Note: the PDK is modified. The flow below ran on ASAP7 with modified .lib files, in which the cells' delays, pin capacitances and power were randomly rescaled. The results are therefore not those of the original ASAP7. The other PDK files (.lef, .gds, wire RC) are unchanged.

### src/rtl/cpu_pkg.sv
// Shared definitions for the fetch stage: IR field positions, fetch FSM states, reset constants.
package cpu_pkg;

  localparam int OP_MSB   = 31;
  localparam int OP_LSB   = 28;
  localparam int RD_MSB   = 27;
  localparam int RD_LSB   = 24;
  localparam int RS_MSB   = 23;
  localparam int RS_LSB   = 20;
  localparam int RT_MSB   = 19;
  localparam int RT_LSB   = 16;
  localparam int IMM_MSB  = 15;
  localparam int IMM_LSB  = 0;
  localparam int FUNC_MSB = 3;
  localparam int FUNC_LSB = 0;

  localparam logic [31:0] NOP_INSTR        = 32'h0000_0000;
  localparam logic [31:0] DEFAULT_RESET_PC = 32'h0000_0000;

  typedef enum logic [1:0] {
    FETCH_IDLE = 2'd0,
    FETCH_REQ  = 2'd1,
    FETCH_DONE = 2'd2
  } fetch_state_e;

endpackage

### src/rtl/ifu_pc_reg.sv
// Program counter with next-PC select: unconditional write has priority over a taken branch.
module ifu_pc_reg #(
  parameter int              ADDR_W   = 32,
  parameter logic [ADDR_W-1:0] RESET_PC = '0
) (
  input  logic              clk,
  input  logic              rst,
  input  logic              i_pc_write,
  input  logic              i_pc_write_cond,
  input  logic              i_flag_sel,
  input  logic              i_pc_src,
  input  logic              i_zero_flag,
  input  logic [ADDR_W-1:0] i_alu_result,
  input  logic [ADDR_W-1:0] i_branch_target,
  output logic [ADDR_W-1:0] o_pc
);

  logic [ADDR_W-1:0] r_pc;
  logic              w_branch_taken;

  // flag_sel=1 turns the branch into "branch if not zero"
  assign w_branch_taken = i_pc_write_cond & (i_flag_sel ? ~i_zero_flag : i_zero_flag);

  always_ff @(posedge clk) begin
    if (rst) begin
      r_pc <= RESET_PC;
    end else if (i_pc_write) begin
      r_pc <= i_pc_src ? i_branch_target : i_alu_result;
    end else if (w_branch_taken) begin
      r_pc <= i_branch_target;
    end
  end

  assign o_pc = r_pc;

endmodule

### src/rtl/instr_fetch_unit.sv
// Instruction fetch: PC, IR, instruction-memory read handshake and fixed IR field decode.
// Optional REQ watchdog enabled by defining IFU_TIMEOUT_EN.
module instr_fetch_unit
  import cpu_pkg::*;
#(
  parameter int                ADDR_W      = 32,
  parameter int                INSTR_W     = 32,
  parameter logic [ADDR_W-1:0] RESET_PC    = ADDR_W'(DEFAULT_RESET_PC),
  parameter int                TIMEOUT_CYC = 16
) (
  input  logic               clk,
  input  logic               rst,
  input  logic               int_mem_read,
  input  logic               ir_write,
  input  logic               pc_write,
  input  logic               pc_write_cond,
  input  logic               flag_sel,
  input  logic               pc_src,
  input  logic               zero_flag,
  input  logic [ADDR_W-1:0]  alu_result,
  input  logic [ADDR_W-1:0]  branch_target,
  output logic               imem_req,
  output logic [ADDR_W-1:0]  imem_addr,
  input  logic               imem_ack,
  input  logic [INSTR_W-1:0] imem_rdata,
  output logic               fetch_busy,
  output logic               fetch_valid,
  output logic               fetch_err,
  output logic [ADDR_W-1:0]  pc,
  output logic [INSTR_W-1:0] ir,
  output logic [3:0]         op,
  output logic [3:0]         rd,
  output logic [3:0]         rs,
  output logic [3:0]         rt,
  output logic [15:0]        imm,
  output logic [3:0]         func
);

  if (TIMEOUT_CYC < 1) begin : g_bad_timeout
    $error("TIMEOUT_CYC must be at least 1");
  end

  fetch_state_e       r_state, w_state_nxt;
  logic               r_imem_req, w_imem_req_nxt;
  logic [ADDR_W-1:0]  r_imem_addr, w_imem_addr_nxt;
  logic [INSTR_W-1:0] r_buf, w_buf_nxt;
  logic [INSTR_W-1:0] r_ir, w_ir_nxt;
  logic [ADDR_W-1:0]  w_pc;

  ifu_pc_reg #(
    .ADDR_W   (ADDR_W),
    .RESET_PC (RESET_PC)
  ) u_pc_reg (
    .clk             (clk),
    .rst             (rst),
    .i_pc_write      (pc_write),
    .i_pc_write_cond (pc_write_cond),
    .i_flag_sel      (flag_sel),
    .i_pc_src        (pc_src),
    .i_zero_flag     (zero_flag),
    .i_alu_result    (alu_result),
    .i_branch_target (branch_target),
    .o_pc            (w_pc)
  );

`ifdef IFU_TIMEOUT_EN
  // Down-counter loaded on REQ entry; terminal count 0 means TIMEOUT_CYC REQ cycles have elapsed
  localparam int WD_W = $clog2(TIMEOUT_CYC + 1);
  logic [WD_W-1:0] r_wdog, w_wdog_nxt;
  logic            r_err, w_err_nxt;
`endif

  always_ff @(posedge clk) begin
    if (rst) begin
      r_state     <= FETCH_IDLE;
      r_imem_req  <= 1'b0;
      r_imem_addr <= '0;
      r_buf       <= '0;
      r_ir        <= '0;
`ifdef IFU_TIMEOUT_EN
      r_wdog      <= '0;
      r_err       <= 1'b0;
`endif
    end else begin
      r_state     <= w_state_nxt;
      r_imem_req  <= w_imem_req_nxt;
      r_imem_addr <= w_imem_addr_nxt;
      r_buf       <= w_buf_nxt;
      r_ir        <= w_ir_nxt;
`ifdef IFU_TIMEOUT_EN
      r_wdog      <= w_wdog_nxt;
      r_err       <= w_err_nxt;
`endif
    end
  end

  always_comb begin
    w_state_nxt     = r_state;
    w_imem_req_nxt  = r_imem_req;
    w_imem_addr_nxt = r_imem_addr;
    w_buf_nxt       = r_buf;
    w_ir_nxt        = r_ir;
`ifdef IFU_TIMEOUT_EN
    w_wdog_nxt      = r_wdog;
    w_err_nxt       = r_err;
`endif
    case (r_state)
      FETCH_IDLE: begin
        if (int_mem_read) begin
          w_state_nxt     = FETCH_REQ;
          w_imem_req_nxt  = 1'b1;
          w_imem_addr_nxt = w_pc;
`ifdef IFU_TIMEOUT_EN
          w_wdog_nxt      = WD_W'(TIMEOUT_CYC - 1);
`endif
        end
      end
      FETCH_REQ: begin
        if (imem_ack) begin
          w_imem_req_nxt = 1'b0;
`ifdef IFU_TIMEOUT_EN
          w_wdog_nxt     = '0;
`endif
          // Same-cycle ir_write skips the buffer and DONE entirely
          if (ir_write) begin
            w_ir_nxt    = imem_rdata;
            w_state_nxt = FETCH_IDLE;
          end else begin
            w_buf_nxt   = imem_rdata;
            w_state_nxt = FETCH_DONE;
          end
        end
`ifdef IFU_TIMEOUT_EN
        else if (r_wdog == '0) begin
          w_imem_req_nxt = 1'b0;
          w_buf_nxt      = INSTR_W'(NOP_INSTR);
          w_err_nxt      = 1'b1;
          w_state_nxt    = FETCH_DONE;
        end else begin
          w_wdog_nxt = r_wdog - 1'b1;
        end
`endif
      end
      FETCH_DONE: begin
        if (ir_write) begin
          w_ir_nxt    = r_buf;
          w_state_nxt = FETCH_IDLE;
        end
      end
      default: begin
        w_state_nxt    = FETCH_IDLE;
        w_imem_req_nxt = 1'b0;
      end
    endcase
  end

  assign imem_req    = r_imem_req;
  assign imem_addr   = r_imem_addr;
  assign fetch_busy  = (r_state == FETCH_REQ);
  assign fetch_valid = (r_state == FETCH_DONE);
  assign pc          = w_pc;
  assign ir          = r_ir;
`ifdef IFU_TIMEOUT_EN
  assign fetch_err   = r_err;
`else
  assign fetch_err   = 1'b0;
`endif

  assign op   = r_ir[OP_MSB:OP_LSB];
  assign rd   = r_ir[RD_MSB:RD_LSB];
  assign rs   = r_ir[RS_MSB:RS_LSB];
  assign rt   = r_ir[RT_MSB:RT_LSB];
  assign imm  = r_ir[IMM_MSB:IMM_LSB];
  assign func = r_ir[FUNC_MSB:FUNC_LSB];

endmodule

### config.mk
export PLATFORM = asap7
export DESIGN_NAME = instr_fetch_unit
export DESIGN_NICKNAME = d
export VERILOG_FILES = /design/src/rtl/cpu_pkg.sv /design/src/rtl/ifu_pc_reg.sv /design/src/rtl/instr_fetch_unit.sv
export SDC_FILE = /design/constraint.sdc
export NUM_CORES = 1
export LEC_CHECK = 0
export ABC_AREA = 1
export BUFFER_PORTS_ARGS = -buffer_cell BUFx2_ASAP7_75t_R
export CAP_MARGIN = 20
export CORE_ASPECT_RATIO = 0.8
export CORE_MARGIN = 1.5
export CORE_UTILIZATION = 57
export CORNER = TC
export DETAILED_ROUTE_END_ITERATION = 7
export GPL_ROUTABILITY_DRIVEN = 0
export HOLD_SLACK_MARGIN = 12.0
export PLACE_DENSITY = 0.95
export SLEW_MARGIN = 20
export SYNTH_ARGS = -nofsm -noshare
export SYNTH_HDL_FRONTEND = slang
export SYNTH_SLANG_ARGS = --single-unit
export TC_NLDM_LIB_FILES = /design/modified/asap7sc7p5t_AO_RVT_TT_nldm_211120.lib /design/modified/asap7sc7p5t_INVBUF_RVT_TT_nldm_220122.lib /design/modified/asap7sc7p5t_OA_RVT_TT_nldm_211120.lib /design/modified/asap7sc7p5t_SIMPLE_RVT_TT_nldm_211120.lib /design/modified/asap7sc7p5t_SEQ_RVT_TT_nldm_220123.lib
### constraint.sdc
# times in ps, capacitances in fF
create_clock -name clk -period 540 [get_ports clk]
set_clock_uncertainty 5 [all_clocks]
set_input_delay 27 -clock clk [delete_from_list [all_inputs] [get_ports clk]]
set_output_delay 27 -clock clk [all_outputs]
set_load 5 [all_outputs]
### asap7_excerpts/config.mk
# From asap7/config.mk (excerpt)
# The design's config.mk overrides what is set with ?=.
export DONT_USE_CELLS          = *x1p*_ASAP7* *xp*_ASAP7*
export DONT_USE_CELLS          += SDF* ICG*
export IO_PLACER_H             ?= M4
export IO_PLACER_V             ?= M5
export PLACE_DENSITY ?= 0.60
export MIN_ROUTING_LAYER       ?= M2
export MIN_CLK_ROUTING_LAYER   ?= M4
export MAX_ROUTING_LAYER       ?= M7
### asap7_excerpts/tech.lef
# From asap7/lef/asap7_tech_1x_201209.lef (excerpt)
LAYER M2
  TYPE ROUTING ;
  DIRECTION HORIZONTAL ;
  WIDTH 0.018 ;
  PITCH 0.045 0.036 ;
END M2
LAYER M3
  TYPE ROUTING ;
  DIRECTION VERTICAL ;
  PITCH 0.036 ;
  WIDTH 0.018 ;
END M3
LAYER M4
  TYPE ROUTING ;
  DIRECTION HORIZONTAL ;
  PITCH 0.048 ;
  WIDTH 0.024 ;
END M4
LAYER M5
  TYPE ROUTING ;
  DIRECTION VERTICAL ;
  PITCH 0.048 ;
  WIDTH 0.024 ;
END M5
LAYER M6
  TYPE ROUTING ;
  DIRECTION HORIZONTAL ;
  PITCH 0.064 ;
  WIDTH 0.032 ;
END M6
LAYER M7
  TYPE ROUTING ;
  DIRECTION VERTICAL ;
  PITCH 0.064 ;
  WIDTH 0.032 ;
  TYPE ROUTING ;
  DIRECTION VERTICAL ;
END M7
# From asap7/lef/asap7sc7p5t_28_R_1x_220121a.lef (excerpt)
SITE asap7sc7p5t
  CLASS CORE ;
  SIZE 0.054 BY 0.270 ;
END asap7sc7p5t
### asap7_excerpts/setRC.tcl
# From asap7/setRC.tcl (excerpt)
# kohm/um and fF/um, for estimates until the routed wires are extracted.
set_layer_rc -layer M2 -resistance 4.62311E-02 -capacitance 1.84542E-01
set_layer_rc -layer M3 -resistance 3.63251E-02 -capacitance 1.53955E-01
set_layer_rc -layer M4 -resistance 2.03083E-02 -capacitance 1.89434E-01
set_layer_rc -layer M5 -resistance 1.93005E-02 -capacitance 1.71593E-01
set_layer_rc -layer M6 -resistance 1.18619E-02 -capacitance 1.76146E-01
set_layer_rc -layer M7 -resistance 1.25311E-02 -capacitance 1.47030E-01
set_wire_rc -signal -resistance 3.23151E-02 -capacitance 1.73323E-01
set_wire_rc -clock -resistance 5.13971E-02 -capacitance 1.44549E-01
### asap7_excerpts/modified/cells.lib
/* modified .lib (not the original values) */
/* An excerpt, not the whole library; the values are the modified ones that the flow read. Cells:
   for some kinds of gate, the type with the most instances after synthesis of the first run. It
   also covers part of the worst setup path after synthesis of the first run. Some of that path's
   arcs have their delay table, with only the index points near the path's slews and loads. Further
   tables are examples, with their first few index points only. All files have the units and
   conditions of the first. Other cells, attributes and tables are omitted. */
/* /design/modified/asap7sc7p5t_AO_RVT_TT_nldm_211120.lib (modified) */
library (asap7sc7p5t_AO_RVT_TT_nldm_211120) {
  delay_model : table_lookup;
  capacitive_load_unit (1,ff);
  leakage_power_unit : "1pW";
  time_unit : "1ps";
  voltage_unit : "1V";
  nom_voltage : 0.7;
  lu_table_template (delay_template_7x7_x1) {
    variable_1 : input_net_transition;
    variable_2 : total_output_net_capacitance;
  }
  power_lut_template (power_template_7x7_x1) {
    variable_1 : input_transition_time;
    variable_2 : total_output_net_capacitance;
  }
  cell (AOI21x1_ASAP7_75t_R) {
    area : 0.11664;
    leakage_power () {
      value : 172.664;
    }
    pin (Y) {
      direction : output;
      function : "(!A1 * !B) + (!A2 * !B)";
      timing () {
        related_pin : "A1";
        timing_sense : negative_unate;
        timing_type : combinational;
        cell_rise (delay_template_7x7_x1) {
          index_1 ("20, 40, 80");
          index_2 ("2.88, 5.76");
          values ( \
            "23.5928, 35.6531", \
            "28.69, 41.083", \
            "36.1493, 51.0666" \
          );
        }
      }
      internal_power () {
        related_pin : "B";
        when : "(!A1 * !A2)";
        rise_power (power_template_7x7_x1) {
          index_1 ("5, 10, 20");
          index_2 ("0.36, 0.72, 1.44");
          values ( \
            "0.405851, 0.412166, 0.419872", \
            "0.396659, 0.404514, 0.411619", \
            "0.39624, 0.396142, 0.398608" \
          );
        }
      }
    }
    pin (A1) {
      direction : input;
      capacitance : 0.823265;
      rise_capacitance : 0.813134;
      fall_capacitance : 0.823265;
    }
    pin (A2) {
      direction : input;
      capacitance : 0.712834;
      rise_capacitance : 0.712834;
      fall_capacitance : 0.712224;
    }
    pin (B) {
      direction : input;
      capacitance : 0.839434;
      rise_capacitance : 0.839434;
      fall_capacitance : 0.837976;
    }
  }
}
/* /design/modified/asap7sc7p5t_INVBUF_RVT_TT_nldm_220122.lib (modified) */
library (asap7sc7p5t_INVBUF_RVT_TT_nldm_211120) {
  lu_table_template (delay_template_7x7_x1) {
    variable_1 : input_net_transition;
    variable_2 : total_output_net_capacitance;
  }
  power_lut_template (power_template_7x7_x1) {
    variable_1 : input_transition_time;
    variable_2 : total_output_net_capacitance;
  }
  cell (BUFx2_ASAP7_75t_R) {
    area : 0.0729;
    leakage_power () {
      value : 144.612;
    }
    pin (Y) {
      direction : output;
      function : "A";
    }
    pin (A) {
      direction : input;
      capacitance : 0.470166;
      rise_capacitance : 0.470166;
      fall_capacitance : 0.470122;
    }
  }
  cell (BUFx6f_ASAP7_75t_R) {
    area : 0.1458;
    pin (Y) {
      direction : output;
      function : "A";
      timing () {
        related_pin : "A";
        timing_sense : positive_unate;
        timing_type : combinational;
        cell_rise (delay_template_7x7_x1) {
          index_1 ("20, 40, 80, 160");
          index_2 ("2.88, 5.76, 11.52");
          values ( \
            "21.1063, 23.6815, 28.2192", \
            "26.44, 29.094, 33.6817", \
            "33.7128, 36.4914, 41.1588", \
            "43.2552, 46.3329, 51.238" \
          );
        }
      }
    }
    pin (A) {
      direction : input;
      capacitance : 1.05853;
      rise_capacitance : 1.05749;
      fall_capacitance : 1.05853;
    }
  }
  cell (INVx1_ASAP7_75t_R) {
    area : 0.04374;
    leakage_power () {
      value : 49.1124;
    }
    pin (Y) {
      direction : output;
      function : "!A";
      internal_power () {
        related_pin : "A";
        rise_power (power_template_7x7_x1) {
          index_1 ("5, 10, 20");
          index_2 ("0.72, 1.44");
          values ( \
            "0.166559, 0.170917", \
            "0.159245, 0.163356", \
            "0.15668, 0.159279" \
          );
        }
      }
    }
    pin (A) {
      direction : input;
      capacitance : 0.613729;
      rise_capacitance : 0.613729;
      fall_capacitance : 0.613451;
    }
  }
  cell (INVx4_ASAP7_75t_R) {
    area : 0.08748;
    pin (Y) {
      direction : output;
      function : "!A";
      timing () {
        related_pin : "A";
        timing_sense : negative_unate;
        timing_type : combinational;
        cell_fall (delay_template_7x7_x1) {
          index_1 ("10, 20");
          index_2 ("2.88, 5.76");
          values ( \
            "13.9002, 18.6633", \
            "18.2123, 24.5549" \
          );
        }
      }
    }
    pin (A) {
      direction : input;
      capacitance : 2.31309;
      rise_capacitance : 2.31274;
      fall_capacitance : 2.31309;
    }
  }
}
/* /design/modified/asap7sc7p5t_OA_RVT_TT_nldm_211120.lib (modified) */
library (asap7sc7p5t_OA_RVT_TT_nldm_211120) {
  lu_table_template (delay_template_7x7_x1) {
    variable_1 : input_net_transition;
    variable_2 : total_output_net_capacitance;
  }
  cell (OAI21x1_ASAP7_75t_R) {
    area : 0.11664;
    leakage_power () {
      value : 140.085;
    }
    pin (Y) {
      direction : output;
      function : "(!A1 * !A2) + (!B)";
      timing () {
        related_pin : "A1";
        timing_sense : negative_unate;
        timing_type : combinational;
        cell_rise (delay_template_7x7_x1) {
          index_1 ("5, 10");
          index_2 ("0.72, 1.44");
          values ( \
            "17.667, 22.5402", \
            "20.2611, 25.1832" \
          );
        }
      }
    }
    pin (A1) {
      direction : input;
      capacitance : 0.967788;
      rise_capacitance : 0.967788;
      fall_capacitance : 0.954434;
    }
    pin (A2) {
      direction : input;
      capacitance : 0.828672;
      rise_capacitance : 0.828672;
      fall_capacitance : 0.828607;
    }
    pin (B) {
      direction : input;
      capacitance : 1.0881;
      rise_capacitance : 1.08624;
      fall_capacitance : 1.0881;
    }
  }
}
/* /design/modified/asap7sc7p5t_SIMPLE_RVT_TT_nldm_211120.lib (modified) */
library (asap7sc7p5t_SIMPLE_RVT_TT_nldm_211120) {
  lu_table_template (delay_template_7x7_x1) {
    variable_1 : input_net_transition;
    variable_2 : total_output_net_capacitance;
  }
  cell (AND3x1_ASAP7_75t_R) {
    area : 0.08748;
    leakage_power () {
      value : 92.6992;
    }
    pin (Y) {
      direction : output;
      function : "(A * B * C)";
      timing () {
        related_pin : "A";
        timing_sense : positive_unate;
        timing_type : combinational;
        cell_rise (delay_template_7x7_x1) {
          index_1 ("5, 10, 20");
          index_2 ("0.72, 1.44, 2.88");
          values ( \
            "35.9212, 42.1244, 52.7329", \
            "38.0464, 44.3271, 54.8137", \
            "42.7468, 48.8469, 59.4369" \
          );
        }
      }
    }
    pin (A) {
      direction : input;
      capacitance : 0.477702;
      rise_capacitance : 0.477173;
      fall_capacitance : 0.477702;
    }
    pin (B) {
      direction : input;
      capacitance : 0.447942;
      rise_capacitance : 0.447942;
      fall_capacitance : 0.438292;
    }
    pin (C) {
      direction : input;
      capacitance : 0.447355;
      rise_capacitance : 0.447355;
      fall_capacitance : 0.436814;
    }
  }
  cell (NAND2x1_ASAP7_75t_R) {
    area : 0.08748;
    leakage_power () {
      value : 145.977;
    }
    pin (Y) {
      direction : output;
      function : "(!A) + (!B)";
      timing () {
        related_pin : "B";
        timing_sense : negative_unate;
        timing_type : combinational;
        cell_fall (delay_template_7x7_x1) {
          index_1 ("20, 40, 80");
          index_2 ("0.72, 1.44");
          values ( \
            "16.4474, 21.1052", \
            "20.775, 27.2077", \
            "25.7296, 34.4345" \
          );
        }
      }
    }
    pin (A) {
      direction : input;
      capacitance : 0.901067;
      rise_capacitance : 0.901067;
      fall_capacitance : 0.868114;
    }
    pin (B) {
      direction : input;
      capacitance : 0.901201;
      rise_capacitance : 0.899847;
      fall_capacitance : 0.901201;
    }
  }
  cell (NOR2x1_ASAP7_75t_R) {
    area : 0.08748;
    leakage_power () {
      value : 72.2153;
    }
    pin (Y) {
      direction : output;
      function : "(!A * !B)";
    }
    pin (A) {
      direction : input;
      capacitance : 0.730993;
      rise_capacitance : 0.703532;
      fall_capacitance : 0.730993;
    }
    pin (B) {
      direction : input;
      capacitance : 0.742541;
      rise_capacitance : 0.742541;
      fall_capacitance : 0.740738;
    }
  }
  cell (NOR2x2_ASAP7_75t_R) {
    area : 0.1458;
    pin (Y) {
      direction : output;
      function : "(!A * !B)";
      timing () {
        related_pin : "B";
        timing_sense : negative_unate;
        timing_type : combinational;
        cell_rise (delay_template_7x7_x1) {
          index_1 ("10, 20");
          index_2 ("2.88, 5.76, 11.52");
          values ( \
            "22.5284, 32.6368, 52.3789", \
            "28.0175, 38.1285, 58.0255" \
          );
        }
      }
    }
    pin (A) {
      direction : input;
      capacitance : 1.40948;
      rise_capacitance : 1.35973;
      fall_capacitance : 1.40948;
    }
    pin (B) {
      direction : input;
      capacitance : 1.49711;
      rise_capacitance : 1.49711;
      fall_capacitance : 1.49177;
    }
  }
  cell (TIELOx1_ASAP7_75t_R) {
    area : 0.04374;
    leakage_power () {
      value : 1.82115;
    }
    pin (L) {
      direction : output;
      function : "0";
    }
  }
}
/* /design/modified/asap7sc7p5t_SEQ_RVT_TT_nldm_220123.lib (modified) */
library (asap7sc7p5t_SEQ_RVT_TT_nldm_220123) {
  lu_table_template (delay_template_7x7) {
    variable_1 : input_net_transition;
    variable_2 : total_output_net_capacitance;
  }
  power_lut_template (passive_power_template_7x1) {
    variable_1 : input_transition_time;
  }
  cell (DFFHQNx1_ASAP7_75t_R) {
    area : 0.2916;
    leakage_power () {
      value : 340.011;
    }
    pin (QN) {
      direction : output;
      function : "IQN";
      timing () {
        related_pin : "CLK";
        timing_sense : non_unate;
        timing_type : rising_edge;
        cell_rise (delay_template_7x7) {
          index_1 ("5, 10");
          index_2 ("1.44, 2.88, 5.76");
          values ( \
            "91.6125, 105.66, 129.214", \
            "94.6768, 108.727, 132.278" \
          );
        }
      }
    }
    pin (CLK) {
      direction : input;
      capacitance : 0.52221;
      rise_capacitance : 0.521914;
      fall_capacitance : 0.52221;
      internal_power () {
        when : "(!D * !QN)";
        fall_power (passive_power_template_7x1) {
          index_1 ("5, 10");
          values ( \
            "0.80911, 0.804271" \
          );
        }
      }
    }
    pin (D) {
      direction : input;
      capacitance : 0.614704;
      rise_capacitance : 0.614704;
      fall_capacitance : 0.611277;
    }
    ff (IQN,IQNN) {
      clocked_on : "CLK";
      next_state : "!D";
    }
  }
}
(results with the modified .lib)
* Yosys cells after proc, flatten, opt, wreduce, memory -nomap -nowiden
Cells that the tools add are included. W data, S select, Z words.
Storage, ports and cells: register bits 131, bits of input ports 106, output and inout port bits 136, word-level logic and storage cells 40
Operators by class: eq/ne operators 6, muxes and demuxes 16, bitwise gates (word level) 4, reductions and logical operators 8
Operators by type and width (count):
- $mux W32 | 6
- $pmux W32 S2 | 1
- $reduce_and A3 Y1 | 3
- $mux W2 | 4
- $ne A2 B2 Y1 const B | 4
- $pmux W2 S3 | 1
- $reduce_and A4 Y1 | 1
- $reduce_bool A2 Y1 | 2
- $mux W1 | 3
- $not A1 Y1 | 3
- $pmux W1 S3 | 1
- $eq A2 B1 Y1 const B | 1
- $eq A2 B2 Y1 const B | 1
- $logic_not A2 Y1 | 1
- $reduce_and A2 Y1 | 1
- $and A1 B1 Y1 | 1

* Longest topological paths before layout
Gate-level depths: netlist of the first run.
depth in word-level cells 5, depth in mapped cells 8, depth with buffers taken out 6

* By module
From an unflattened synthesis of the first run, not the netlist that was laid out.
Unflattened totals: cells, all modules 912, area, all modules 111.420 µm²
Modules (own cells, without submodules):
- instr_fetch_unit | times used 1, cells each 654, area each 77.624 µm², sequential area each 28.868 µm²
- ifu_pc_reg | times used 1, cells each 258, area each 33.796 µm², sequential area each 9.331 µm²

* Least setup slack after synthesis of the first run
No wires, ideal clock.
path type flip-flop to flip-flop, start reg r_state[0], end reg r_ir[1] (netlist: ir[1]), setup time 38.2 ps, arrival time 308.5 ps, data required time 496.8 ps, slack 188.4 ps, stages on the path, launching flop included 9, path buffers 2, clock period less this slack 351.6 ps, cell sequence DFFHQNx1 BUFx12f INVx4 NOR2x2 INVx2 AOI21x1 BUFx6f NAND2x1 AOI21x1
On the way: cells in the longest elaborated chain, start to end 3, elaborated cells on any way between the ends 8, those cells by class 5 x eq/ne; 1 x mux; 2 x reduce/logical
Ends and longest elaborated chain:
- start: declaration | line instr_fetch_unit.sv:43 | fetch_state_e r_state, w_state_nxt;
- start signal: assignment | line instr_fetch_unit.sv:85 | r_state <= w_state_nxt;
- $eq A2 B1 Y1 or $eq A2 B2 Y1 (tied branches) | line instr_fetch_unit.sv:107 | case (r_state)
- $ne A2 B2 Y1 (no source line) or $reduce_bool A2 Y1 (tied branches)
- $reduce_and A4 Y1 (no source line)
- end signal: assignment | line instr_fetch_unit.sv:89 | r_ir <= w_ir_nxt;
- end: declaration | line instr_fetch_unit.sv:47 | logic [INSTR_W-1:0] r_ir, w_ir_nxt;
Parallel ways exist; a longest one is shown, timed or not. A chain may end at the register's enable or synchronous reset.

* Worst setup path in the final report of the first run
start reg r_state[1], end out fetch_valid
On the way: cells in the longest elaborated chain, start to end 1
Ends and longest elaborated chain:
- $eq A2 B2 Y1 | line instr_fetch_unit.sv:160 | assign fetch_valid = (r_state == FETCH_DONE);
- end: declaration | line instr_fetch_unit.sv:27 | output logic fetch_valid,
Every way passes these cells.

* Cells and area after synthesis of the first run, for the excerpt's cell types
Instances and area:
- INVx1 | count 201, total area 8.792 µm²
- AOI21x1 | count 166, total area 19.362 µm²
- DFFHQNx1 | count 131, total area 38.200 µm²
- BUFx2 | count 98, total area 7.144 µm²
- NOR2x1 | count 34, total area 2.974 µm²
- NAND2x1 | count 33, total area 2.887 µm²
- OAI21x1 | count 32, total area 3.732 µm²
- BUFx6f | count 4, total area 0.583 µm²
- NOR2x2 | count 2, total area 0.292 µm²
- INVx4 | count 2, total area 0.175 µm²
- AND3x1 | count 1, total area 0.087 µm²
- TIELOx1 | count 1, total area 0.044 µm²
- types not in the excerpt (7) | count 169, total area 21.024 µm²
- all cells | count 874, total area 105.297 µm²

* Cell delays on the worst setup path before layout of the first run
No wires, ideal clock.
Launch: path type flip-flop to flip-flop, launch clock arrival 0.0 ps
Arcs:
- DFFHQNx1 | arc CLK->QN, edges rise->rise, input slew 0.0 ps, fanout 1, load capacitance 2.06 fF, arc delay 94.6 ps, arrival at the output 94.6 ps
- BUFx12f | arc A->Y, edges rise->rise, input slew 53.3 ps, fanout 10, load capacitance 8.87 fF, arc delay 30.8 ps, arrival at the output 125.4 ps
- INVx4 | arc A->Y, edges rise->fall, input slew 14.2 ps, fanout 3, load capacitance 3.85 fF, arc delay 17.5 ps, arrival at the output 142.9 ps
- NOR2x2 | arc B->Y, edges fall->rise, input slew 18.8 ps, fanout 8, load capacitance 4.67 fF, arc delay 33.6 ps, arrival at the output 176.5 ps
- INVx2 | arc A->Y, edges rise->fall, input slew 46.2 ps, fanout 3, load capacitance 2.25 fF, arc delay 30.1 ps, arrival at the output 206.6 ps
- AOI21x1 | arc A1->Y, edges fall->rise, input slew 33.2 ps, fanout 5, load capacitance 4.97 fF, arc delay 35.9 ps, arrival at the output 242.5 ps
- BUFx6f | arc A->Y, edges rise->rise, input slew 60.4 ps, fanout 10, load capacitance 9.00 fF, arc delay 35.5 ps, arrival at the output 278.0 ps
- NAND2x1 | arc B->Y, edges rise->fall, input slew 20.2 ps, fanout 1, load capacitance 0.71 fF, arc delay 16.4 ps, arrival at the output 294.4 ps
- AOI21x1 | arc A2->Y, edges fall->rise, input slew 18.5 ps, fanout 1, load capacitance 0.61 fF, arc delay 14.1 ps, arrival at the output 308.5 ps
At the end point: arrival time 308.5 ps, data required time 496.8 ps, slack 188.4 ps

(results with the modified .lib)
==> results.md, run 1 <==
- The maximum number of pins on one net before global-route repair is around 100.
- The library cells used most frequently in the layout, excluding fill and tap cells, are BUFx2_ASAP7_75t_R, INVx1_ASAP7_75t_R, AOI21x1_ASAP7_75t_R.
- The first global-routing pass estimated 4.400 mm of wire.
- The initial utilization of the core area, before any placement, comes to 58.41%.
- For this run, the top clock speed supported by timing is approximately 2.2 GHz.
- STA puts the critical path data arrival time at 431 ps.
- 242 I/O pins were placed.
- The final cell area excluding filler cells is 143.6 sq um.
- The combinational cell fraction of total power is 20.6%.
- The run finished with clean final reports.
- The maximum fanout count along the critical path is 31.
- The synthesis-to-finish area growth is 36.37%.
- The violation count after the first detailed-routing iteration is 174.
- Once routing completed, OpenROAD measured the worst setup slack at 77.31 ps.
- The worst hold slack after final layout is 12.17 ps.
- The actual slew at the worst max-slew pin is 204.0 ps.
- The H-tree generated during clock tree synthesis spans 4 levels.
- Summed over all nets, wire length on M4 after detailed routing comes to 345 microns.
- OpenSTA, run right after detailed placement, puts the worst setup slack at 92.17 ps.
- The critical path endpoint category is an output pin.
- The critical path goes through NOR2x2 > BUFx3 > BUFx2.
- The die is 15.16 microns tall.
- The library cell used most frequently in the layout, excluding fill and tap cells, is BUFx2_ASAP7_75t_R.
- The count of buffer and inverter cells on the critical path is 2.
- Cells with a size suffix above 1 make up roughly two fifths of the layout.
- The number of hold-repair buffers added at the cts stage is 230.
- The final critical path time including I/O delays and setup is 462.7 ps.
- The die covers 275.8 sq um.
- The number of clock sinks is 131.
- At the later pin of the worst-skew pair, clock insertion delay measures 87 ps.
- The number of detailed-routing iterations run before antenna repair is 4.
- In this run, flip-flops and latches consume 43.3% of the power.
- For this run, the total global-route usage over all layers was measured as 12.38%.
- On the worst path, the slowest cell contributes a delay of 154 ps.
- Adding up every negative setup slack in the final design gives 0 ps.
- The M3 wire length is 1.487 mm.
- The type of the tightest min-delay check is primary input to flip-flop.
- The total length of routed wires is 2.895 mm.
- Power spread over the standard cell area amounts to between 7000 and 8000 mW/mm^2.
- Setup repair after global routing left no endpoint under its margin.
- In this run the tool buffered the top-level ports with 240 buffer cells.
- Clock tree synthesis inserted a total of 17 buffers.
- The number of standard cells after synthesis is around 900.
- The floorplan step set the die width to 18.20 microns.
- The part of the power in the clock network is 36.1%.
- The sequential cell area fraction in the yosys report is 36.28%.
- The remaining global-route overflow is 0.
- The mean cell area of the mapped netlist is approximately 0.12 sq um.
- Once the clock tree was built, the setup fixing pass inserted 0 buffers.
- The number of DRC violations after detailed routing is 0.
- The number of nets handed over by synthesis was 980.
- The cell area reported after detailed placement is 118.8 sq um.
- Measured against its own limit, the worst slew margin works out to 36.25%.
- In the final routing, the length of wire on M2 measures 867 microns.
- For the worst setup path, the data required time is 508 ps.
- The final net count is 1,389.
- In this run the deepest clock path goes through 2 buffers.
- The internal cell power is 783.7 uW.
- The count of maximum capacitance violations is 0.
- The master cell of the clock root buffer is BUFx4_ASAP7_75t_R.
- The analysis attributes to net switching a power of 253.2 uW.
- Cells fill 79.66% of the core in the end.
- After detailed routing, the average wire length per cell comes to 2.092 microns.
- The number of hold violations in the final report came to 0.
- The number of different library cells used by synthesis comes to 19.
- Detailed placement finished with a half-perimeter wire length of 1.735 mm.
- The number of antenna diodes is 0.
- Row generation in the floorplan step produced 44 rows.
- The cell with the biggest individual delay on the critical path is DFFHQNx1_ASAP7_75t_R.
- The family of cells with the greatest summed delay on the critical path is flip-flops.
- The number of setup violations in the final report is 0.
- The count of nets left with antenna violations once routing finished came out at 0.
- The worst voltage drop across the vdd grid is 4619 uV.
- The via count of the first global-routing pass is 9,060.
- The average vias per placed instance is 6.665.
- The total via count after detailed routing is approximately 9,000.
- The worst path uses a little under nine tenths of the clock period.
- TritonCTS built the clock tree.
- The number of synthesis warnings is 1.
- The category of the most critical setup path is flip-flop to output pin.
- The switching share of power is 24.42%.
- In this run, synthesis produced a sequential element count of roughly 130.
- The total count of max-transition violations in the final report is 0.
- The critical path launch point type is a flip-flop.
- The core box area is 180.3 sq um.
- The number of gates resized after CTS is 0.
- The clock edge transition at the registers on the reported setup and hold paths is 18 ps.
- For this design the static power due to leakage is ~0.15 uW.
- The post-synthesis cell area is between 100 and 150 sq um.
power by group through the flow:
stage / clock (uW) / sequential, uW / combinational [uW]
floorplan: 0 / 460 / 136
global placement: 0 / 462 / 172
detailed placement: 0 / 462 / 174
CTS: 374 / 449 / 208
global route: 385 / 449 / 221
finish: 375 / 449 / 213
kinds of logic after synthesis:
kind of cell / Yosys count / synth area share, %
buf+inv: 308 / 16.21
simple gates: 74 / 6.536
compound gates: 360 / 40.93
other cells: 1 / 0.04154
flops: 131 / 36.28
final timing paths:
kind,from,to,slack (ps),cells past startpoint
max,r_state[1],fetch_valid,77,3
min,branch_target[24],u_pc_reg.o_pc[24],12,7
max reg2reg,r_state[0],imem_addr[29],78,4
min reg2reg,imem_addr[25],imem_addr[25],80,1
sequential cells by signal, indices dropped and copies added, names as in the netlist:
name and count:
imem_addr 32, imem_req 1, ir 32, r_buf 32
r_state 2, u_pc_reg.o_pc 32
stage by stage:
stage               total power (uW)  instances
floorplan                      595.8        874
global route                    1055       1384
detailed placement             636.3       1113
finish                          1037       1384
global placement               633.7       1113
CTS                             1030       1375
layer usage:
metal / global-route usage, % / share of wire [%] / up-vias
M2: 23.73 / 30 / 4722
M3: 26.50 / 51 / 736
M6: 0 / 0 / 0
M1: - / - / 3572
M7: 0 / 0 / -
M4: 4.799 / 12 / 194
M5: 5.020 / 6.7 / 0
synthesized netlist by cell type, drive strengths merged:
library cell / instances / share of area [%]
INV: 205 / 8.6
AOI21: 166 / 18
DFFHQN: 131 / 36
BUF: 103 / 7.6
AO21: 96 / 8.0
AOI211: 65 / 11
NOR2: 36 / 3.1
NAND2: 33 / 2.7
OAI21: 32 / 3.5
NAND3: 3 / 0.46
AND3: 1 / 0.083
AO31: 1 / 0.22
NOR3: 1 / 0.15
TIELO: 1 / 0.042
area by class of cell:
class                      instances  area, sq um
tie                                1      0.04374
clock inverter                     8        1.196
sequential                       131        38.21
clock buffer                      24        5.497
fill                             634        36.67
tap                               88        2.566
inverter                         205        9.127
multi-input combinational        434        49.98
timing repair buffer             493        36.97
worst min-delay path, stage by stage:
cell	delay, ps
BUFx2_ASAP7_75t_R	16
INVx1_ASAP7_75t_R	13
AOI21x1_ASAP7_75t_R	9
AOI211x1_ASAP7_75t_R	10
BUFx2_ASAP7_75t_R	19
NOR2x1_ASAP7_75t_R	13
BUFx2_ASAP7_75t_R	21
Note: power is estimated with default switching activity, not from simulation.
==> run 2, diff against run 1 <==
--- a/config.mk
+++ b/config.mk
@@ -5,7 +5,6 @@
 export SDC_FILE = /design/constraint.sdc
 export NUM_CORES = 1
 export LEC_CHECK = 0
-export ABC_AREA = 1
 export BUFFER_PORTS_ARGS = -buffer_cell BUFx2_ASAP7_75t_R
 export CAP_MARGIN = 20
 export CORE_ASPECT_RATIO = 0.8
(results with the modified .lib)
==> run 2 against run 1 <==
Compared with the run above: register-to-register slack worse by 52 ps; clock power shrank 11%; wire length fell by 19%; sequential share of layout area increased by 5.3 points; critical path type is now flip-flop to flip-flop; highest routed layer unchanged.
==> results.md, run 2 <==
- Outcome: completed (unchanged).
- Biggest area contributors in the synthesized netlist: DFFHQNx1_ASAP7_75t_R, OA211x2_ASAP7_75t_R, BUFx2_ASAP7_75t_R, NAND2x1_ASAP7_75t_R, AO21x1_ASAP7_75t_R (was DFFHQNx1_ASAP7_75t_R, AOI21x1_ASAP7_75t_R, AOI211x1_ASAP7_75t_R, INVx1_ASAP7_75t_R, AO21x1_ASAP7_75t_R).
- The type of the tightest min-delay check is primary input to flip-flop (unchanged).
- The final net count is 1,154 (was 1,389).
- The number of detailed-routing iterations run before antenna repair is 4 (unchanged).
- Unrepaired setup endpoints after global routing: no (unchanged).
- The wire length per cell is 2.054 microns (was 2.092 microns).
- The total count of max-transition violations in the final report is 0 (unchanged).
- The number of DRC violations after detailed routing is 0 (unchanged).
- The deepest clock path buffer count came to 2 (unchanged).
- The most repeated cell in the gate-level netlist after synthesis is BUFx2_ASAP7_75t_R (was INVx1_ASAP7_75t_R).
- The M3 wire length is 1.107 mm (was 1.487 mm).
- The number of placed I/O pins is 242 (unchanged).
- The via count of the first global-routing pass came to 7,298 (was 9,060).
- The number of hold violations in the final report is 0 (unchanged).
- The static power due to leakage is 0.1328 uW (was 0.1483 uW).
- The most used flip-flop cell after synthesis is DFFHQNx1_ASAP7_75t_R (unchanged).
- The number of antenna diodes is 0 (unchanged).
- The worst hold slack after final layout is 17.84 ps (was 12.17 ps).
- The remaining max-slew budget at the tightest pin is 34.57% (was 36.25%).
- The average vias per placed instance was 6.881 (was 6.665).
- The routed length on M2 is 743 microns (was 867 microns).
- The critical path launch point type is a flip-flop (unchanged).
- The required time reported for the critical path endpoint was 605 ps (was 508 ps).
- The highest achievable clock rate is 1.946 GHz (was 2.161 GHz).
- The endpoint arrival time on the critical path came to 578 ps (was 431 ps).
- The final core utilization came to 69.36% (was 79.66%).
- The maximum number of pins on one net before global-route repair came to 63 (was 102).
- The die width was 17.88 microns (was 18.20 microns).
- The maximum fanout count along the critical path came to 16 (was 31).
- The first-pass GRT wire length was 3.594 mm (was 4.400 mm).
- The cell taking the most area after synthesis is DFFHQNx1_ASAP7_75t_R (unchanged).
- The remaining antenna violation count is 0 (unchanged).
- The fraction of the cycle the final worst path needs is 95.15% (was 85.68%).
- The clock tree from TritonCTS is done (unchanged).
- The slack of the critical path is 26.19 ps (was 77.31 ps).
- The power density over the cells is 8082 mW/mm^2 (was 7222 mW/mm^2).
- The final cell area excluding filler cells was 119.6 sq um (was 143.6 sq um).
- The final sum of negative setup slack is 0 ps (unchanged).
- The global-route usage over all layers came to 10.28% (was 12.38%).
- Leading cell types in the layout, fill and taps excluded: BUFx2_ASAP7_75t_R, INVx1_ASAP7_75t_R, DFFHQNx1_ASAP7_75t_R (was BUFx2_ASAP7_75t_R, INVx1_ASAP7_75t_R, AOI21x1_ASAP7_75t_R).
- The total length of routed wires is 2.356 mm (was 2.895 mm).
- The mean cell area of the mapped netlist was 0.1125 sq um (was 0.1205 sq um).
- The category of the most critical setup path is flip-flop to flip-flop (was flip-flop to output pin).
- The net count after synthesis is 1,004 (was 980).
- The number of buffers inserted during clock tree synthesis was 17 (unchanged).
- The area share of the largest cell type after synthesis is 37.82% (was 36.28%).
- The post-synthesis async set-or-reset flop share is 0% (unchanged).
- The sequential cell area fraction in the yosys report is 37.82% (was 36.28%).
- The clock edge transition at the registers on the reported setup and hold paths is 19 ps (was 18 ps).
- The depth of the worst register-to-register path was 4 (unchanged).
- The count of input and output buffers was 240 (unchanged).
- The detailed-routed wire length on M4 is 358 microns (was 345 microns).
- The vertical extent of the die is 14.91 microns (was 15.16 microns).
- The violation count after the first detailed-routing iteration is 235 (was 174).
- The most common cell after layout, fill and taps aside is BUFx2_ASAP7_75t_R (unchanged).
- The distinct cell type count after synthesis was 20 (was 19).
- Leading post-synthesis cells by instance count: BUFx2_ASAP7_75t_R, INVx1_ASAP7_75t_R, DFFHQNx1_ASAP7_75t_R, OA211x2_ASAP7_75t_R, NAND2x1_ASAP7_75t_R (was INVx1_ASAP7_75t_R, AOI21x1_ASAP7_75t_R, DFFHQNx1_ASAP7_75t_R, BUFx2_ASAP7_75t_R, AO21x1_ASAP7_75t_R).
- The synthesis-to-finish area growth is 18.39% (was 36.37%).
- The total via count after detailed routing is 7,893 (was 9,224).
- The number of standard cells after synthesis is 898 (was 874).
- The worst voltage drop across the vdd grid is 3246 uV (was 4619 uV).
- The clock insertion delay at the later pin of the skew report is 87 ps (about the same).
- The starting density of the core is 58.59% (was 58.41%).
- The post-synthesis cell area is 101.0 sq um (was 105.3 sq um).
- The number of setup violations in the final report is 0 (unchanged).
- The total die area is 266.6 sq um (was 275.8 sq um).
- The number of synthesis warnings was 1 (unchanged).
- The number of clock sinks came to 131 (unchanged).
- The master cell of the clock root buffer is BUFx4_ASAP7_75t_R (unchanged).
- The cell area reported after detailed placement came to 104.9 sq um (was 118.8 sq um).
- The actual slew at the worst max-slew pin is 209.4 ps (was 204.0 ps).
- The final critical path time including I/O delays and setup is 513.8 ps (was 462.7 ps).
- The placement-stage worst setup slack is 17.42 ps (was 92.17 ps).
- The core box area is 172.4 sq um (was 180.3 sq um).
- The share of final-layout standard cells stronger than drive strength 1 came to 49.95% (was 41.28%).
- The post-CTS setup repair buffer count is 0 (unchanged).
- The number of rows created at floorplan is 43 (was 44).
- The CTS H-tree depth is 4 (unchanged).
- The remaining global-route overflow came to 0 (unchanged).
- The count of state elements after synthesis is 131 (unchanged).
- The number of cells on the worst hold path is 4 (was 7).
- The detailed placer's ending HPWL was 1.590 mm (was 1.735 mm).
- The critical path endpoint category is a flip-flop (was output pin).
- The count of maximum capacitance violations is 0 (unchanged).
-- run 2: cell count changes in the layout (fill, tap and decap cells not counted), sizes merged, moves of 65 or more --
cell	before	now
NAND2	33	98
OA211	0	128
BUF	517	378
INV	211	142
AOI211	65	0
AOI21	166	1
AND3	1	67
-- run 2: worst max-delay path, cell delays in order, from the launching register on --
cell and delay (ps):
DFFHQNx1_ASAP7_75t_R 125, INVx4_ASAP7_75t_R 64, AND3x2_ASAP7_75t_R 116, NOR2x2_ASAP7_75t_R 90, OA211x2_ASAP7_75t_R 91
-- run 2: logic make-up after synthesis --
| kind of cell | synth area share, % |
|---|---|
| xor+xnor | 0.1588 |
| buf+inv | 23.50 |
| flops | 37.82 |
| other cells | 0.04330 |
| compound gates | 20.79 |
| simple gates | 17.70 |
-- run 2: worst paths after layout --
kind	from	end	slack, ps
min	branch_target[14]	u_pc_reg.o_pc[14]	18
max reg2reg	r_state[1]	ir[26]	26
min reg2reg	imem_addr[21]	imem_addr[21]	140
max	r_state[1]	ir[26]	26
-- run 2: metal layers --
layer	GRT usage, %	share of wire [%]
M7	0	0
M6	0	0
M5	4.392	6.2
M4	5.158	15
M3	20.07	47
M2	20.83	32
-- run 2: power breakdown --
part / switching [uW] / total [uW] / internal, uW / leakage (uW)
sequential: 11.7 / 453 / 442 / 0.0435
clock: 146 / 333 / 188 / 0.00819
combinational: 90.8 / 180 / 89.0 / 0.0811
-- run 2: layout make-up --
type	instances	area [sq um]
flip-flops and latches	131	38.21
inverters	136	6.022
repair buffers	359	26.65
well taps	86	2.508
clock buffers	19	3.951
tie cells	1	0.04374
fillers	729	52.82
clock inverters	13	3.018
multi-input cells	402	39.18
-- run 2: timing repair --
item / in CTS / in global routing
setup endpoints to repair: 0 / 32
endpoints found under the hold margin: 98 / 0
hold buffers: 102 / 0
resized for setup: 0 / 1
-- run 2: per-stage QoR --
| stage | instances | power (uW) |
|---|---|---|
| floorplan | 898 | 613.3 |
| global placement | 1011 | 630.0 |
| detailed placement | 1011 | 632.4 |
| CTS | 1145 | 966.9 |
| global route | 1147 | 985.6 |
| finish | 1147 | 966.5 |
==> run 3, diff against run 2 <==
--- a/config.mk
+++ b/config.mk
@@ -7,8 +7,6 @@
 export LEC_CHECK = 0
 export BUFFER_PORTS_ARGS = -buffer_cell BUFx2_ASAP7_75t_R
 export CAP_MARGIN = 20
-export CORE_ASPECT_RATIO = 0.8
-export CORE_MARGIN = 1.5
 export CORE_UTILIZATION = 57
 export CORNER = TC
 export DETAILED_ROUTE_END_ITERATION = 7
(results with the modified .lib)
==> run 3 against run 2 <==
Compared with the run above: register-to-register slack is essentially flat; first-iteration DRC count grew 7.7%; clock-buffer cell count grew 1; power grew 0.38%; worst hold slack gained 0.47 ps; die area shrank 12%; final cell count grew 0.70%; critical path type unchanged; largest cell class unchanged.
==> results.md, run 3 (synthesis results as in run 2) <==
- The net switching power of the design is 237.5 uW (was 248.3 uW).
- The global-route usage over all layers is 11.02% (was 10.28%).
- The worst voltage drop across the vdd grid is 2619 uV (was 3246 uV).
- The switching share of power is 24.48% (was 25.69%).
- The source of the worst register-to-register timing path was r_state[1] (unchanged).
- The post-route non-filler standard cell count is 1,155 (was 1,147).
- The count of input and output buffers is 240 (unchanged).
- The worst hold slack after final layout is 18.31 ps (was 17.84 ps).
- The post-CTS setup repair buffer count came to 0 (unchanged).
- The total via count after detailed routing is 7,707 (was 7,893).
- The number of hold violations in the final report is 0 (unchanged).
- The core box area was 175.7 sq um (was 172.4 sq um).
- The die width came to 15.31 microns (was 17.88 microns).
- The remaining global-route overflow is 0 (unchanged).
- The final cell area excluding filler cells is 119.0 sq um (was 119.6 sq um).
- The fraction of the cycle the final worst path needs is 94.94% (was 95.15%).
- The number of antenna diodes is 0 (unchanged).
- Cells along the critical path: INVx4 > AND3x2 > NOR2x2 > OA211x2 (unchanged).
- The remaining max-slew budget at the tightest pin came to 42.87% (was 34.57%).
- The number of gates resized after CTS is 0 (unchanged).
- The power density over the cells is 8153 mW/mm^2 (was 8082 mW/mm^2).
- The master cell of the clock root buffer is BUFx4_ASAP7_75t_R (unchanged).
- The wire length per cell was 1.847 microns (was 2.054 microns).
- The setup slack of the worst register-to-register path is 27 ps (was 26 ps).
- The maximum number of pins on one net before global-route repair is 106 (was 63).
- The total power consumption of the routed design is 970.2 uW (was 966.5 uW).
- The category of the most critical setup path is flip-flop to flip-flop (unchanged).
- The cell area reported after detailed placement came to 104.8 sq um (was 104.9 sq um).
- The cell with the biggest individual delay on the critical path is DFFHQNx1_ASAP7_75t_R (unchanged).
- The static power due to leakage is 0.1328 uW (about the same).
- The depth of the worst register-to-register path is 4 (unchanged).
- The critical path endpoint category is a flip-flop (unchanged).
- The relative contribution of sequential cells to total power is 46.8% (was 46.9%).
- Outcome: completed (unchanged).
- The remaining antenna violation count is 0 (unchanged).
- The critical path launch point was r_state[1] (unchanged).
- The detailed placer's ending HPWL is 1.412 mm (was 1.590 mm).
- The via count of the first global-routing pass came to 7,237 (was 7,298).
- The clock tree from TritonCTS is done (unchanged).
- The endpoint arrival time on the critical path was 578 ps (about the same).
- The average vias per placed instance is 6.673 (was 6.881).
- The total length of routed wires was 2.133 mm (was 2.356 mm).
- The reg-to-reg critical path endpoint is ir[3] (was ir[26]).
- The share of final-layout standard cells stronger than drive strength 1 is 49.76% (was 49.95%).
- The number of clock sinks is 131 (unchanged).
- The critical path launch point type is a flip-flop (unchanged).
- The end point of the critical path is ir[3] (was ir[26]).
- The actual slew at the worst max-slew pin is 182.8 ps (was 209.4 ps).
- The number of rows created at floorplan is 49 (was 43).
- The combinational cell fraction of total power was 18.4% (was 18.6%).
- The most common cell after layout, fill and taps aside is BUFx2_ASAP7_75t_R (unchanged).
- The CTS H-tree depth is 4 (unchanged).
- The number of cells in the design after placement was 1,019 (was 1,011).
- The maximum fanout count along the critical path came to 32 (was 16).
- The violation count after the first detailed-routing iteration is 253 (was 235).
- The total count of max-transition violations in the final report came to 0 (unchanged).
- The final sum of negative setup slack is 0 ps (unchanged).
- The number of buffers inserted during clock tree synthesis is 17 (unchanged).
- The clock edge transition at the registers on the reported setup and hold paths is 17 ps (was 19 ps).
- The total die area was 234.5 sq um (was 266.6 sq um).
- The number of setup violations in the final report is 0 (unchanged).
- The final net count came to 1,150 (was 1,154).
- The number of DRC violations after detailed routing was 0 (unchanged).
- The part of the power in the clock network was 34.8% (was 34.5%).
- The required time reported for the critical path endpoint is 606 ps (was 605 ps).
- The vertical extent of the die came to 15.31 microns (was 14.91 microns).
- The starting density of the core came to 57.47% (was 58.59%).
- The type of the tightest min-delay check is primary input to flip-flop (unchanged).
- Leading cell types in the layout, fill and taps excluded: BUFx2_ASAP7_75t_R, INVx1_ASAP7_75t_R, DFFHQNx1_ASAP7_75t_R (unchanged).
- The deepest clock path buffer count is 2 (unchanged).
- The synthesis-to-finish area growth is 17.81% (was 18.39%).
- The highest achievable clock rate is 1.951 GHz (was 1.946 GHz).
- The internal cell power is 732.6 uW (was 718.0 uW).
- The count of maximum capacitance violations is 0 (unchanged).
- The first-pass GRT wire length was 3.331 mm (was 3.594 mm).
- Unrepaired setup endpoints after global routing: no (unchanged).
- The worst stage delay on the critical path was 123 ps (was 125 ps).
- The final critical path time including I/O delays and setup came to 512.7 ps (was 513.8 ps).
- The number of detailed-routing iterations run before antenna repair was 4 (unchanged).
- The clock insertion delay at the later pin of the skew report was 87 ps (about the same).
- The number of placed I/O pins is 242 (unchanged).
-- run 3: metrics by stage --
step                worst slack, ps  utilization [%]
global placement              57.01            59.62
floorplan                     132.9                -
global route                  9.271            67.71
finish                        27.34            67.71
detailed placement            44.00            59.62
CTS                           31.71            67.37
-- run 3: routing by layer --
layer / vias up / routed length, microns / GRT usage (%)
M1: 3058 / - / -
M2: 3913 / 703 / 21.85
M3: 615 / 963 / 21.27
M4: 121 / 364 / 7.272
M5: 0 / 101 / 3.932
M6: 0 / 0 / 0
M7: - / 0 / 0
-- run 3: worst max-delay path: cells and delay by family (launching register included) --
| family | cells | cell delay, ps |
|---|---|---|
| AND/OR/NAND/NOR | 2 | 194 |
| flip-flops | 1 | 123 |
| AO/OA/AOI/OAI | 1 | 97 |
| buffers and inverters | 1 | 69 |
-- run 3: area by class of cell --
cell class,count,area (sq um)
multi-input combinational,401,39.03
sequential,131,38.21
timing repair buffer,356,26.56
inverter,136,6.036
tap,98,2.858
clock inverter,12,1.866
tie,1,0.04374
clock buffer,20,4.389
fill,733,56.75
-- run 3: worst min-delay path by stage --
stage,startpoint,endpoint,depth (start not counted)
6_report,imem_ack,r_state[1],5
5_1_grt,branch_target[12],u_pc_reg.o_pc[12],4
4_1_cts,imem_ack,r_state[1],5
3_5_place_dp,ir_write,r_state[1],3
3_3_place_gp,ir_write,r_state[1],3
2_1_floorplan,ir_write,r_state[1],2
-- run 3: repair_timing --
item,4_1_cts,5_1_grt
hold buffers,101,1
endpoints found under the hold margin,98,1
setup endpoints to repair,0,0
-- run 3: power by group through the flow --
stage	registers, uW	logic (uW)	clock network (uW)
floorplan	466	147	0
global placement	467	162	0
detailed placement	467	163	0
CTS	454	177	339
global route	454	186	350
finish	454	179	338
